## src/rtl/mic_spi_pkg.sv

```systemverilog
// Shared constants, state encoding and command-bit helper for the
// MCP3002-style microphone ADC reader.
package mic_spi_pkg;

  localparam int unsigned FRAME_BITS   = 16;
  localparam int unsigned CMD_BITS     = 4;
  localparam logic [CMD_BITS-1:0] CMD_WORD = 4'b1101;  // start, single-ended, ch0, MSB-first
  localparam int unsigned DATA_MSB_POS = 5;             // SCK period carrying D9
  localparam int unsigned ADC_BITS     = 10;
  localparam int unsigned SAMPLE_BITS  = 8;
  localparam int unsigned BIT_CNT_W    = $clog2(2 * FRAME_BITS);

  // Shift-register index holding D9 once all FRAME_BITS have been shifted in MSB-first.
  localparam int unsigned DATA_HI      = FRAME_BITS - 1 - DATA_MSB_POS;

  typedef enum logic [1:0] {
    IDLE,
    SETUP,
    SHIFT,
    DONE
  } state_t;

  // Command bit presented during SCK period 'period'; periods past the word give 0.
  function automatic logic cmd_bit(input logic [BIT_CNT_W-1:0] period);
    logic [CMD_BITS-1:0] word;
    word = CMD_WORD << period;
    return word[CMD_BITS-1];
  endfunction

endpackage

```

## src/rtl/microphone_sampler_tick.sv

```systemverilog
// spi_tick_gen: half-period divider. Counts 0..CLK_DIV-1 and raises tick
// while the count sits at its terminal value.
// Ports: clk, rst_n (async active-low), clear (restart count at 0), tick.
module spi_tick_gen #(
  parameter int unsigned CLK_DIV = 25
) (
  input  logic clk,
  input  logic rst_n,
  input  logic clear,
  output logic tick
);

  localparam int unsigned CNT_W = (CLK_DIV > 1) ? $clog2(CLK_DIV) : 1;
  localparam logic [CNT_W-1:0] LAST = CNT_W'(CLK_DIV - 1);

  logic [CNT_W-1:0] cnt;
  logic [CNT_W-1:0] cnt_nxt;

  // Next count; tick is registered from it so it is high exactly while cnt == LAST.
  always_comb begin
    cnt_nxt = cnt + CNT_W'(1);
    if (clear || (cnt == LAST)) begin
      cnt_nxt = '0;
    end
  end

  always_ff @(posedge clk or negedge rst_n) begin
    if (!rst_n) begin
      cnt  <= '0;
      tick <= 1'b0;
    end else begin
      cnt  <= cnt_nxt;
      tick <= (cnt_nxt == LAST);
    end
  end

endmodule

```

## src/rtl/microphone_sampler.sv

```systemverilog
// microphone_sampler: free-running SPI master reading a 10-bit SAR ADC and
// publishing the top 8 bits of each conversion.
// Ports: spi_clk/spi_mosi/spi_cs (SPI mode 0 master outputs), spi_miso (ADC data),
// clk, rst (async active-low), sample (latest D9..D2, held between frames).
module microphone_sampler
  import mic_spi_pkg::*;
#(
  parameter int unsigned CLK_DIV = 25,
  parameter int unsigned CS_IDLE = 4
) (
  output logic                   spi_clk,
  output logic                   spi_mosi,
  output logic                   spi_cs,
  input  logic                   spi_miso,
  input  logic                   clk,
  input  logic                   rst,
  output logic [SAMPLE_BITS-1:0] sample
);

  localparam int unsigned IDLE_W = (CS_IDLE > 1) ? $clog2(CS_IDLE) : 1;
  localparam logic [IDLE_W-1:0]    IDLE_LAST  = IDLE_W'(CS_IDLE - 1);
  localparam logic [BIT_CNT_W-1:0] SHIFT_LAST = BIT_CNT_W'(2 * FRAME_BITS - 1);

  state_t                   state, state_nxt;
  logic                     tick;
  logic                     clear_c;
  logic [IDLE_W-1:0]        idle_cnt, idle_cnt_nxt;
  logic [BIT_CNT_W-1:0]     bit_cnt, bit_cnt_nxt;
  logic [FRAME_BITS-1:0]    shreg, shreg_nxt;
  logic                     spi_clk_nxt, spi_mosi_nxt, spi_cs_nxt;
  logic [SAMPLE_BITS-1:0]   sample_nxt;

  // DONE does not wait for a tick, so the divider restarts there to keep the
  // following idle gap a whole number of half-periods.
  spi_tick_gen #(
    .CLK_DIV(CLK_DIV)
  ) u_tick (
    .clk  (clk),
    .rst_n(rst),
    .clear(clear_c),
    .tick (tick)
  );

  // State and registered outputs.
  always_ff @(posedge clk or negedge rst) begin
    if (!rst) begin
      state    <= IDLE;
      idle_cnt <= '0;
      bit_cnt  <= '0;
      shreg    <= '0;
      spi_clk  <= 1'b0;
      spi_mosi <= 1'b0;
      spi_cs   <= 1'b1;
      sample   <= '0;
    end else begin
      state    <= state_nxt;
      idle_cnt <= idle_cnt_nxt;
      bit_cnt  <= bit_cnt_nxt;
      shreg    <= shreg_nxt;
      spi_clk  <= spi_clk_nxt;
      spi_mosi <= spi_mosi_nxt;
      spi_cs   <= spi_cs_nxt;
      sample   <= sample_nxt;
    end
  end

  // Next-state and next-output decode.
  always_comb begin
    state_nxt    = state;
    idle_cnt_nxt = idle_cnt;
    bit_cnt_nxt  = bit_cnt;
    shreg_nxt    = shreg;
    spi_clk_nxt  = spi_clk;
    spi_mosi_nxt = spi_mosi;
    spi_cs_nxt   = spi_cs;
    sample_nxt   = sample;
    clear_c      = 1'b0;

    case (state)
      IDLE: begin
        if (tick) begin
          if (idle_cnt == IDLE_LAST) begin
            state_nxt    = SETUP;
            idle_cnt_nxt = '0;
            spi_cs_nxt   = 1'b0;
            spi_mosi_nxt = cmd_bit('0);
          end else begin
            idle_cnt_nxt = idle_cnt + IDLE_W'(1);
          end
        end
      end

      SETUP: begin
        if (tick) begin
          state_nxt   = SHIFT;
          bit_cnt_nxt = '0;
        end
      end

      SHIFT: begin
        if (tick) begin
          bit_cnt_nxt = bit_cnt + BIT_CNT_W'(1);
          if (!bit_cnt[0]) begin
            // Rising edge: capture MISO, MSB-first.
            spi_clk_nxt = 1'b1;
            shreg_nxt   = (shreg << 1) | FRAME_BITS'(spi_miso);
          end else begin
            // Falling edge: present the bit for the next SCK period.
            spi_clk_nxt  = 1'b0;
            spi_mosi_nxt = cmd_bit(BIT_CNT_W'(bit_cnt[BIT_CNT_W-1:1]) + BIT_CNT_W'(1));
          end
          if (bit_cnt == SHIFT_LAST) begin
            state_nxt  = DONE;
            spi_cs_nxt = 1'b1;
          end
        end
      end

      DONE: begin
        sample_nxt = shreg[DATA_HI -: SAMPLE_BITS];
        state_nxt  = IDLE;
        clear_c    = 1'b1;
      end

      default: begin
        state_nxt = IDLE;
      end
    endcase
  end

endmodule

```

## config.mk

```make
export PLATFORM = ihp-sg13g2
export DESIGN_NAME = microphone_sampler
export DESIGN_NICKNAME = d
export VERILOG_FILES = /design/src/rtl/mic_spi_pkg.sv /design/src/rtl/microphone_sampler_tick.sv /design/src/rtl/microphone_sampler.sv
export SDC_FILE = /design/constraint.sdc
export NUM_CORES = 1
export LEC_CHECK = 0
export ABC_AREA = 1
export BUFFER_PORTS_ARGS = -buffer_cell sg13g2_buf_2
export CORE_MARGIN = 24
export CORE_UTILIZATION = 40
export CTS_CLUSTER_DIAMETER = 40
export CTS_CLUSTER_SIZE = 8
export DETAILED_ROUTE_END_ITERATION = 8
export PLACE_DENSITY = 0.68
export SETUP_SLACK_MARGIN = 0.1
export SLEW_MARGIN = 20
export SYNTH_ARGS = -nofsm -noshare
export SYNTH_HDL_FRONTEND = slang
export SYNTH_HIERARCHICAL = 1
export SYNTH_SLANG_ARGS = --single-unit
export TNS_END_PERCENT = 5
```

## constraint.sdc

```tcl
create_clock -name clk -period 1.3 [get_ports clk]
set_input_delay 0.26 -clock clk [delete_from_list [all_inputs] [get_ports clk]]
set_output_delay 0.26 -clock clk [all_outputs]
set_load 0.02 [all_outputs]
```

==> results of run 1 <==
## area by class of cell
type                    instances  area share
clock buffers                   9      0.0403
flip-flops and latches         37       0.559
multi-input cells             105       0.287
clock inverters                 3     0.00504
repair buffers                 24      0.0610
inverters                      28      0.0476
## worst register-to-register path, delay by kind of cell, from the launching register on
family | cells | stage delay, ns
and+or+nand+nor | 3 | 0.27
buffers and inverters | 2 | 0.19
DFF | 1 | 0.21
AOI/OAI and AO/OA | 1 | 0.10
## final timing paths
kind / depth (start not counted) / startpoint / slack [ns] / endpoint
worst max register to register: 6 / state[0]$_DFFE_PN0P_ / 0.39 / shreg[5]$_DFFE_PN0P_
worst max-delay path: 6 / state[0]$_DFFE_PN0P_ / 0.39 / shreg[5]$_DFFE_PN0P_
min in group asynchronous: 1 / rst / 0.26 / shreg[7]$_DFFE_PN0P_
worst min register to register: 1 / u_tick/cnt[0]$_DFF_PN0_ / 0.28 / u_tick/cnt[0]$_DFF_PN0_
max in group asynchronous: 2 / rst / 0.74 / bit_cnt[2]$_DFFE_PN0P_
worst min-delay path: 3 / spi_miso / 0.21 / shreg[0]$_DFFE_PN0P_
## registers in the layout, summed over array words and instances, names as in the netlist
signal / cells
bit_cnt: 5
idle_cnt: 2
sample: 8
shreg: 11
spi_clk: 1
spi_cs: 1
spi_mosi: 1
state: 2
u_tick/cnt: 5
u_tick/tick: 1
## power groups by stage
stage                     sequential (mW)  combinational, mW  clock, mW
after floorplan                      1.54           0.000329          0
after global placement               1.54             0.0206          0
after detailed placement             1.54             0.0206          0
after CTS                            1.52             0.0209      0.529
after global routing                 1.52             0.0228      0.574
final                                1.52             0.0202      0.510
## routing by layer
layer | vias to the layer above | track usage | part of all wire
Metal1 | 639 | - | -
Metal2 | 485 | 0.0769 | 0.52
Metal3 | 13 | 0.0632 | 0.47
Metal4 | 0 | 0 | 0.011
Metal5 | - | 0 | 0
## Yosys cell counts, types with 2 or more instances
master,number
dfrbpq_1,37
nand2_1,33
inv_1,27
o21ai_1,20
nor2_1,12
a21oi_1,10
nand2_2,6
nand3_1,6
nor2b_2,5
nor3_1,3
buf_4,2
nand2b_1,2
nor2b_1,2
## kinds of logic (layout without fill, tap and decap cells)
logic type      count (synthesis)  after routing  share of synthesized area
buf+inv                        31             64                     0.0650
xor+xnor                        2              2                    0.00990
simple gates                   71             71                      0.203
compound gates                 31             31                     0.0978
flops                          37             37                      0.618
mux                             1              1                    0.00619
==> out/summary.txt, run 1 <==
CP Launch Type - flop
DP Wirelength - 3100 um
Via/cell ratio - 5.52
CTS buffer count - 9
Max-fanout violation count - 0
Post-layout util - 0.478
Synth area leaders - dfrbpq_1 (62%), nand2_1 (8.2%), o21ai_1 (6.2%)
Clock power share - 0.249
Clk sink count - 37
Dominant cell type by area after synthesis - dfrbpq_1
Placed instance count - 194
Taps Inserted - 0
Crit path buf inv count - 2
Number of setup buffers added after CTS - 0
Power Internal - 1.78 mW
Synth Instances - 173
Post-route clock period utilization - 0.698
H-tree depth - 3
Slowest stage delay, CP - 0.21 ns
Top cell type's share of synthesized area - 0.618
WL Metal3 - 1880 um
Final WS setup - 0.393 ns
Critical Path AT - 1.00 ns
RSZ-0062 raised after global routing - false
Fin crit period - 0.907 ns
N_diodes - 0
Area grow syn2layout - 10.5%
FF+latch area - 0.00181 mm^2
Final Cell Area - 0.00324 mm^2
Routed Antenna Nets - 0
CTS Hold Bufs - 0
Worst Tran Pin Value - 0.228 ns
Cell family with most CP delay - simple AND/OR/NAND/NOR gates
Clk buf depth - 2
DRC - 0
Worst Hold Class - primary input to flop
Max-slew violations - 0
Chip height - 134 um
WL/cell - 19.3 um
Wl on Metal2 - 2060 um
Clock Pin Slew Worst Setup and Hold Paths - 0.04 ns
Worst-skew pair later-pin latency - 0.22 ns
Post-CTS sizing - 0
Post-Route WL - 3990 um
Non-Filler Instances - 206
Area occupied by multi-input gates - 929 um^2
Slew headroom - 0.909
Fill cells - 395
Crit path cell chain - inv_2 -> nand2_2 -> nor2_2 -> nand2_2 -> buf_1 -> o21ai_1
Max_cap viols - 0
Ys Warns - 4
DR vias - 1137
Metal4 WL - 43 um
Most frequent cells in the layout - dfrbpq_1 (37), nand2_1 (33), inv_1 (30), o21ai_1 (20), buf_2 (13)
Starting Density - 0.432
Placed cell area - 0.00309 mm^2
Register bit total from synthesis - 37
Max rail drop VDD - 7800 uV
DR iter-0 viols - 60
Power Density - 632 mW/mm^2
Vias in the first global route - 1229
First-pass GRT wire length - 6820 um
Antenna violations before repair - 0
Slowest-stage cell, CP - dfrbpq_1
Core box area - 0.00678 mm^2
Share of cells above drive strength 1 - 0.175
Endpoints failing hold - 0
Hold_ws - 0.211 ns
Gr ovfl total - 0
Top_reg_cell synth - dfrbpq_1
Average size of a mapped cell - 16.9 um^2
Static leakage - 235 nW
DR pass1 iterations - 4
Nets - 208
Reg power frac - 0.741
Pin count of the biggest net entering global routing - 9
FMAX - 1.10 GHz
DP Worst Slack - 0.413 ns
Status - complete, no violations
Critical Path Fanout Max - 8
Die footprint - 0.0179 mm^2
Pwr Total - 2.05 mW
Port Buf Inserts - 13
IO Count - 14
Critical Path Most Common Cell - nand2_2
Commonest non-fill, non-tap cell in the layout - dfrbpq_1
Psw - 266 uW
Post-synth net total - 176
Clock skew - 0.00403 ns
CP Data Required Time - 1.39 ns
Die width - 134 um
Seq/Total Area, Yosys - 0.618
Root cell of the clock tree - buf_4
Critical Setup Path Class - flop to flop
GPL Wtd Cong - 0.477
Switching part of the total - 0.130
Post-synth cell types - 21
# rows - 21
Synthesized area - 0.00293 mm^2
Setup tns final - 0 ns
Total GRT Usage - 0.0347
CP Capture Type - flop
TritonCTS clock tree - done
Final setup fails - 0
Combinational power share - 0.010
Power figures use the tool's default switching activity.
==> inputs of run 2 (changes only) <==
--- a/config.mk
+++ b/config.mk
@@ -5,7 +5,7 @@
 export SDC_FILE = /design/constraint.sdc
 export NUM_CORES = 1
 export LEC_CHECK = 0
-export ABC_AREA = 1
+export ABC_AREA = 0
 export BUFFER_PORTS_ARGS = -buffer_cell sg13g2_buf_2
 export CORE_MARGIN = 24
 export CORE_UTILIZATION = 40
==> constraint.sdc (replaced) <==
create_clock -name clk -period 0.84 [get_ports clk]
set_input_delay 0.168 -clock clk [delete_from_list [all_inputs] [get_ports clk]]
set_output_delay 0.168 -clock clk [all_outputs]
set_load 0.02 [all_outputs]
==> run 2 against run 1 <==
Effect of this change:
- synthesized cell count down 18%
- final area grew 9.7%
- wire length is 20% higher
- first-iteration DRC count is 17% higher
- largest cell class unchanged
- sequential cell count unchanged
- setup slack got worse by 0.36 ns
- via count increased by 2.9%
- clock power grew 56%
==> out/summary.txt, run 2 <==
Core box area - 0.00722 mm^2 (was 0.00678 mm^2)
Max-fanout violation count - 0 (unchanged)
Max FFs per register - 11 (unchanged)
Metal4 GRT Util - 0 (unchanged)
Chip height - 135 um (was 134 um)
Die footprint - 0.0182 mm^2 (was 0.0179 mm^2)
Synth area leaders - dfrbpq_1 (60%), mux2_1 (13%), o21ai_1 (3.6%) (was dfrbpq_1 (62%), nand2_1 (8.2%), o21ai_1 (6.2%))
FF+latch area - 0.00183 mm^2 (was 0.00181 mm^2)
Vias in the first global route - 1178 (was 1229)
Clock Pin Slew Worst Setup and Hold Paths - 0.04 ns (about the same)
Top_reg_cell synth - dfrbpq_1 (unchanged)
Fin crit period - 0.812 ns (was 0.907 ns)
Critical Setup Path Class - flop to flop (unchanged)
Slew headroom - 0.900 (was 0.909)
N_diodes - 0 (unchanged)
Register bit total from synthesis - 37 (unchanged)
Hold_ws - 0.134 ns (was 0.211 ns)
DR pass1 iterations - 4 (unchanged)
Area occupied by multi-input gates - 0.00110 mm^2 (was 929 um^2)
Top reg by flops - shreg (unchanged)
Worst Tran Pin Value - 0.250 ns (was 0.228 ns)
Post-synth cell types - 29 (was 21)
Grt peak-use layer - Metal2 (unchanged)
Root cell of the clock tree - buf_4 (unchanged)
Synth top cells by count - dfrbpq_1 (37), mux2_1 (21), o21ai_1 (12) (was dfrbpq_1 (37), nand2_1 (33), inv_1 (27))
End point of the critical path - bit_cnt[3]$_DFFE_PN0P_ (was shreg[5]$_DFFE_PN0P_)
WL/cell - 25.3 um (was 19.3 um)
Slowest-stage cell, CP - dfrbpq_2 (was dfrbpq_1)
Average size of a mapped cell - 21.4 um^2 (was 16.9 um^2)
Clk buf depth - 2 (unchanged)
Fill cells - 408 (was 395)
Routing usage on Metal3 - 0.0542 (was 0.0632)
Total GRT Usage - 0.0377 (was 0.0347)
CP Capture Type - flop (unchanged)
Max rail drop VDD - 7030 uV (was 7800 uV)
Starting Density - 0.418 (was 0.432)
H-tree depth - 3 (unchanged)
Critical Path AT - 0.91 ns (was 1.00 ns)
Final setup fails - 0 (unchanged)
Pin count of the biggest net entering global routing - 9 (unchanged)
Worst R2R End - bit_cnt[3]$_DFFE_PN0P_ (was shreg[5]$_DFFE_PN0P_)
TritonCTS clock tree - done (unchanged)
Final WS setup - 0.0283 ns (was 0.393 ns)
Share of cells above drive strength 1 - 0.270 (was 0.175)
Most frequent cells in the layout - dfrbpq_1 (30), mux2_1 (21), buf_1 (17), buf_2 (16), o21ai_1 (12) (was dfrbpq_1 (37), nand2_1 (33), inv_1 (30), o21ai_1 (20), buf_2 (13))
Ys Warns - 4 (unchanged)
Post-Route WL - 4790 um (was 3990 um)
Post-route clock period utilization - 0.966 (was 0.698)
Commonest non-fill, non-tap cell in the layout - dfrbpq_1 (unchanged)
DRC - 0 (unchanged)
Seq/Total Area, Yosys - 0.600 (was 0.618)
Routed Antenna Nets - 0 (unchanged)
Synth Instances - 141 (was 173)
CTS buffer count - 9 (unchanged)
Critical Path Fanout Max - 5 (was 8)
RSZ-0062 raised after global routing - true (was false)
Antenna violations before repair - 0 (unchanged)
Hold Path Cell Cnt - 2 (was 3)
Post-layout util - 0.492 (was 0.478)
Die width - 135 um (was 134 um)
Gr ovfl total - 0 (unchanged)
Max_cap viols - 0 (unchanged)
Synthesized area - 0.00302 mm^2 (was 0.00293 mm^2)
Worst-skew pair later-pin latency - 0.22 ns (about the same)
Max-slew violations - 0 (unchanged)
DP Wirelength - 3390 um (was 3100 um)
Port Buf Inserts - 13 (unchanged)
Via/cell ratio - 6.19 (was 5.52)
Clk sink count - 37 (unchanged)
Most instantiated library cell after synthesis - dfrbpq_1 (unchanged)
Power Density - 896 mW/mm^2 (was 632 mW/mm^2)
Taps Inserted - 0 (unchanged)
# rows - 22 (was 21)
Metal2 Usage GRT - 0.102 (was 0.0769)
Critical R2R Launch - state[1]$_DFFE_PN0P_ (was state[0]$_DFFE_PN0P_)
First-pass GRT wire length - 7350 um (was 6820 um)
IO Count - 14 (unchanged)
Slowest stage delay, CP - 0.22 ns (was 0.21 ns)
Endpoints failing hold - 0 (unchanged)
R2R setup slack - 0.03 ns (was 0.39 ns)
Status - complete, no violations (unchanged)
DP Worst Slack - -0.00933 ns (was 0.413 ns)
DR vias - 1170 (was 1137)
Area grow syn2layout - 17.8% (was 10.5%)
GPL Wtd Cong - 0.465 (was 0.477)
FMAX - 1.23 GHz (was 1.10 GHz)
CP Launch Type - flop (unchanged)
Dominant cell type by area after synthesis - dfrbpq_1 (unchanged)
Worst setup startpoint - state[1]$_DFFE_PN0P_ (was state[0]$_DFFE_PN0P_)
Cells on worst reg2reg path - 3 (was 6)
Post-synth net total - 144 (was 176)
Top cell type's share of synthesized area - 0.600 (was 0.618)
Crit path cell chain - and4_2 -> mux2_1 -> o21ai_1 (was inv_2 -> nand2_2 -> nor2_2 -> nand2_2 -> buf_1 -> o21ai_1)
Worst Hold Class - primary input to flop (unchanged)
Top Registers - shreg x11, sample x8 (unchanged)
Nets - 191 (was 208)
DR iter-0 viols - 70 (was 60)
Clock skew - 0.00395 ns (was 0.00403 ns)
CP Data Required Time - 0.94 ns (was 1.39 ns)
Static leakage - 252 nW (was 235 nW)
## run 2: critical path: cells and delay by family (launching register included)
| kind | cells | cell delay [ns] |
|---|---|---|
| compound gates | 1 | 0.09 |
| flops | 1 | 0.22 |
| mux | 1 | 0.18 |
| simple gates | 1 | 0.21 |
## run 2: cell families after synthesis
kind of cell	share of synthesized area
simple gates	0.146
xor+xnor	0.0192
flops	0.600
buf+inv	0.0421
compound gates	0.0661
mux	0.126
## run 2: area by class of cell
| cell class | instances | share of cell area |
|---|---|---|
| clock buffer | 9 | 0.0367 |
| clock inverter | 3 | 0.00459 |
| inverter | 10 | 0.0173 |
| multi-input combinational | 90 | 0.309 |
| sequential | 37 | 0.513 |
| timing repair buffer | 40 | 0.119 |
## run 2: where the power goes
part / switching [mW] / internal (mW)
Combinational: 0.0241 / 0.00708
Sequential: 0 / 2.36
Clock: 0.393 / 0.402
Total: 0.417 / 2.77
## run 2: metal layers
layer,routed length [um],vias up,share of wire
Metal1,-,621,-
Metal2,2700,535,0.56
Metal3,2020,14,0.42
Metal4,61,0,0.013
Metal5,0,-,0
## run 2: what timing repair did
| item | in CTS | in global routing |
|---|---|---|
| cloned | 0 | 0 |
| gates resized for setup | 8 | 16 |
| setup endpoints to repair | 26 | 38 |
| pin swaps | 2 | 7 |
| setup buffers | 5 | 0 |
| hold buffers | 0 | 0 |
## run 2: metrics by stage
stage | total power, mW | instances | setup TNS [ns] | area (um^2)
final | 3.19 | 189 | 0 | 3560
after CTS | 3.22 | 189 | 0 | 3480
after detailed placement | 2.42 | 172 | -0.0184 | 3250
after global placement | 2.41 | 171 | 0 | 3240
after floorplan | 2.39 | 141 | 0 | 3020
after global routing | 3.29 | 189 | -0.221 | 3560
## run 2: how the worst min path moves through the flow
stage / end / slack [ns] / start
floorplan: bit_cnt[0]$_DFFE_PN0P_ / 0.27 / rst
global placement: idle_cnt[1]$_DFFE_PN0P_ / 0.28 / idle_cnt[1]$_DFFE_PN0P_
detailed placement: idle_cnt[1]$_DFFE_PN0P_ / 0.29 / idle_cnt[1]$_DFFE_PN0P_
CTS: shreg[0]$_DFFE_PN0P_ / 0.12 / spi_miso
global route: shreg[0]$_DFFE_PN0P_ / 0.11 / spi_miso
finish: shreg[0]$_DFFE_PN0P_ / 0.13 / spi_miso
==> inputs of run 3 (changes only) <==
--- a/config.mk
+++ b/config.mk
@@ -7,12 +7,12 @@
 export LEC_CHECK = 0
 export ABC_AREA = 0
 export BUFFER_PORTS_ARGS = -buffer_cell sg13g2_buf_2
-export CORE_MARGIN = 24
-export CORE_UTILIZATION = 40
+export CORE_MARGIN = 25
+export CORE_UTILIZATION = 55
 export CTS_CLUSTER_DIAMETER = 40
 export CTS_CLUSTER_SIZE = 8
 export DETAILED_ROUTE_END_ITERATION = 8
-export PLACE_DENSITY = 0.68
+export PLACE_DENSITY = 0.86
 export SETUP_SLACK_MARGIN = 0.1
 export SLEW_MARGIN = 20
 export SYNTH_ARGS = -nofsm -noshare
==> constraint.sdc (replaced) <==
create_clock -name clk -period 0.84 [get_ports clk]
set_input_delay 0.168 -clock clk [delete_from_list [all_inputs] [get_ports clk]]
set_output_delay 0.168 -clock clk [all_outputs]
set_load 0.05 [all_outputs]
==> run 3 against run 2 <==
Effect of this change:
- via count up 3.1%
- non-clock buffer count unchanged
- sequential share of layout area down 1.3 points
- critical path type unchanged
- largest cell class unchanged
- highest routed layer unchanged
==> out/summary.txt, run 3 (synthesis gave the netlist of run 2 again) <==
Status - complete, no violations (unchanged)
CTS buffer count - 9 (unchanged)
Worst Hold Class - primary input to flop (unchanged)
Starting Density - 0.572 (was 0.418)
Clock Pin Slew Worst Setup and Hold Paths - 0.04 ns (about the same)
CP Capture Type - flop (unchanged)
Post-Route WL - 4640 um (was 4790 um)
Fill cells - 225 (was 408)
Critical Path AT - 0.91 ns (about the same)
Slowest stage delay, CP - 0.23 ns (was 0.22 ns)
Max FFs per register - 11 (unchanged)
Taps Inserted - 0 (unchanged)
Nets - 191 (unchanged)
Worst Tran Pin Value - 0.179 ns (was 0.250 ns)
Power Density - 873 mW/mm^2 (was 896 mW/mm^2)
Top reg by flops - shreg (unchanged)
DRC - 0 (unchanged)
Crit path cell chain - and4_2 -> mux2_1 -> o21ai_1 (unchanged)
Gr ovfl total - 0 (unchanged)
Commonest non-fill, non-tap cell in the layout - dfrbpq_1 (unchanged)
Slowest-stage cell, CP - and4_2 (was dfrbpq_2)
FF+latch area - 0.00182 mm^2 (was 0.00183 mm^2)
DR iter-0 viols - 73 (was 70)
CP Data Required Time - 0.92 ns (was 0.94 ns)
Max_cap viols - 0 (unchanged)
Final setup fails - 0 (unchanged)
Crit path buf inv count - 0 (unchanged)
N_diodes - 0 (unchanged)
GPL Wtd Cong - 0.498 (was 0.465)
Port Buf Inserts - 13 (unchanged)
Pwr Total - 3.18 mW (was 3.19 mW)
Static leakage - 132 nW (was 252 nW)
FMAX - 1.19 GHz (was 1.23 GHz)
Most frequent cells in the layout - dfrbpq_1 (31), mux2_1 (21), buf_4 (15), buf_1 (15), o21ai_1 (12) (was dfrbpq_1 (30), mux2_1 (21), buf_1 (17), buf_2 (16), o21ai_1 (12))
CTS Hold Bufs - 0 (unchanged)
Critical Setup Path Class - flop to flop (unchanged)
Max-fanout violation count - 0 (unchanged)
Via/cell ratio - 6.38 (was 6.19)
Final WS setup - 0.00316 ns (was 0.0283 ns)
RSZ-0062 raised after global routing - true (unchanged)
Slew headroom - 0.928 (was 0.900)
Clk sink count - 37 (unchanged)
# rows - 19 (was 22)
Critical Path Fanout Max - 5 (unchanged)
Worst setup startpoint - bit_cnt[0]$_DFFE_PN0P_ (was state[1]$_DFFE_PN0P_)
Post-layout util - 0.691 (was 0.492)
Top Registers - shreg x11, sample x8 (unchanged)
Total GRT Usage - 0.0438 (was 0.0377)
Pin count of the biggest net entering global routing - 9 (unchanged)
Placed cell area - 0.00326 mm^2 (was 0.00325 mm^2)
Share of cells above drive strength 1 - 0.291 (was 0.270)
TritonCTS clock tree - done (unchanged)
Chip height - 124 um (was 135 um)
Max-slew violations - 0 (unchanged)
DP Worst Slack - -0.0320 ns (was -0.00933 ns)
Vias in the first global route - 1293 (was 1178)
Antenna violations before repair - 0 (unchanged)
Hold path startpoint - spi_miso (unchanged)
Root cell of the clock tree - buf_4 (unchanged)
DR vias - 1206 (was 1170)
Cell family with most CP delay - simple AND/OR/NAND/NOR gates (was flip-flops)
Final Cell Area - 0.00364 mm^2 (was 0.00356 mm^2)
Area grow syn2layout - 20.7% (was 17.8%)
Setup tns final - 0 ns (unchanged)
Worst-skew pair later-pin latency - 0.21 ns (was 0.22 ns)
Post-route clock period utilization - 0.996 (was 0.966)
Fin crit period - 0.837 ns (was 0.812 ns)
DP Wirelength - 3260 um (was 3390 um)
H-tree depth - 3 (unchanged)
Clk buf depth - 2 (unchanged)
Clock skew - 0.00392 ns (was 0.00395 ns)
Max rail drop VDD - 7280 uV (was 7030 uV)
Area occupied by multi-input gates - 0.00111 mm^2 (was 0.00110 mm^2)
CP Launch Type - flop (unchanged)
Core box area - 0.00527 mm^2 (was 0.00722 mm^2)
Endpoints failing hold - 0 (unchanged)
Die footprint - 0.0154 mm^2 (was 0.0182 mm^2)
WL/cell - 24.6 um (was 25.3 um)
Routed Antenna Nets - 0 (unchanged)
IO Count - 14 (unchanged)
DR pass1 iterations - 4 (unchanged)
Critical R2R Launch - bit_cnt[0]$_DFFE_PN0P_ (was state[1]$_DFFE_PN0P_)
Die width - 124 um (was 135 um)
First-pass GRT wire length - 7880 um (was 7350 um)
[run 3: cell count changes in the layout (fill, tap and decap cells not counted), moves of 2 or more]
| cell | change |
|---|---|
| buf_2 | -6 |
| buf_4 | +5 |
| buf_1 | -2 |
| buf_8 | +3 |
[run 3: power by group]
| part | switching (mW) | internal [mW] |
|---|---|---|
| logic | 0.0239 | 0.00763 |
| registers | 0 | 2.36 |
| clock network | 0.384 | 0.403 |
| total | 0.408 | 2.77 |
[run 3: worst reg2reg max path, stage by stage (launching register included)]
cell,delay (ns)
dfrbpq_2,0.20
and4_2,0.23
mux2_1,0.18
o21ai_1,0.09
[run 3: cell type report]
| type | count | share of cell area |
|---|---|---|
| Sequential cell | 37 | 0.500 |
| Multi-Input combinational cell | 90 | 0.305 |
| Timing Repair Buffer | 40 | 0.137 |
| Clock buffer | 9 | 0.0359 |
| Inverter | 10 | 0.0174 |
| Clock inverter | 3 | 0.00448 |
[run 3: metal layers]
layer	up-vias	GRT usage	wire length (um)
Metal5	-	0	0
Metal4	0	0	131
Metal3	26	0.0718	2050
Metal2	559	0.107	2460
Metal1	621	-	-
[run 3: repair_timing]
| item | in CTS | in global routing |
|---|---|---|
| pin swaps | 2 | 6 |
| setup buffers | 4 | 1 |
| gates resized for setup | 9 | 33 |
| endpoints found under the hold margin | 0 | 0 |
| endpoints found under the setup margin | 35 | 45 |
[run 3: final timing paths]
check	endpoint	slack, ns	cells past startpoint
min reg2reg	idle_cnt[1]$_DFFE_PN0P_	0.29	1
min	shreg[0]$_DFFE_PN0P_	0.15	2
max in group asynchronous	shreg[9]$_DFFE_PN0P_	0.40	2
max	bit_cnt[3]$_DFFE_PN0P_	0.003	3
min in group asynchronous	u_tick/cnt[1]$_DFF_PN0_	0.19	1
max reg2reg	bit_cnt[3]$_DFFE_PN0P_	0.003	3
[run 3: per-stage QoR]
step,std cells,hold slack (ns)
after floorplan,141,0.265
after global placement,172,0.286
after detailed placement,172,0.293
after CTS,188,0.142
after global routing,189,0.140
final,189,0.146
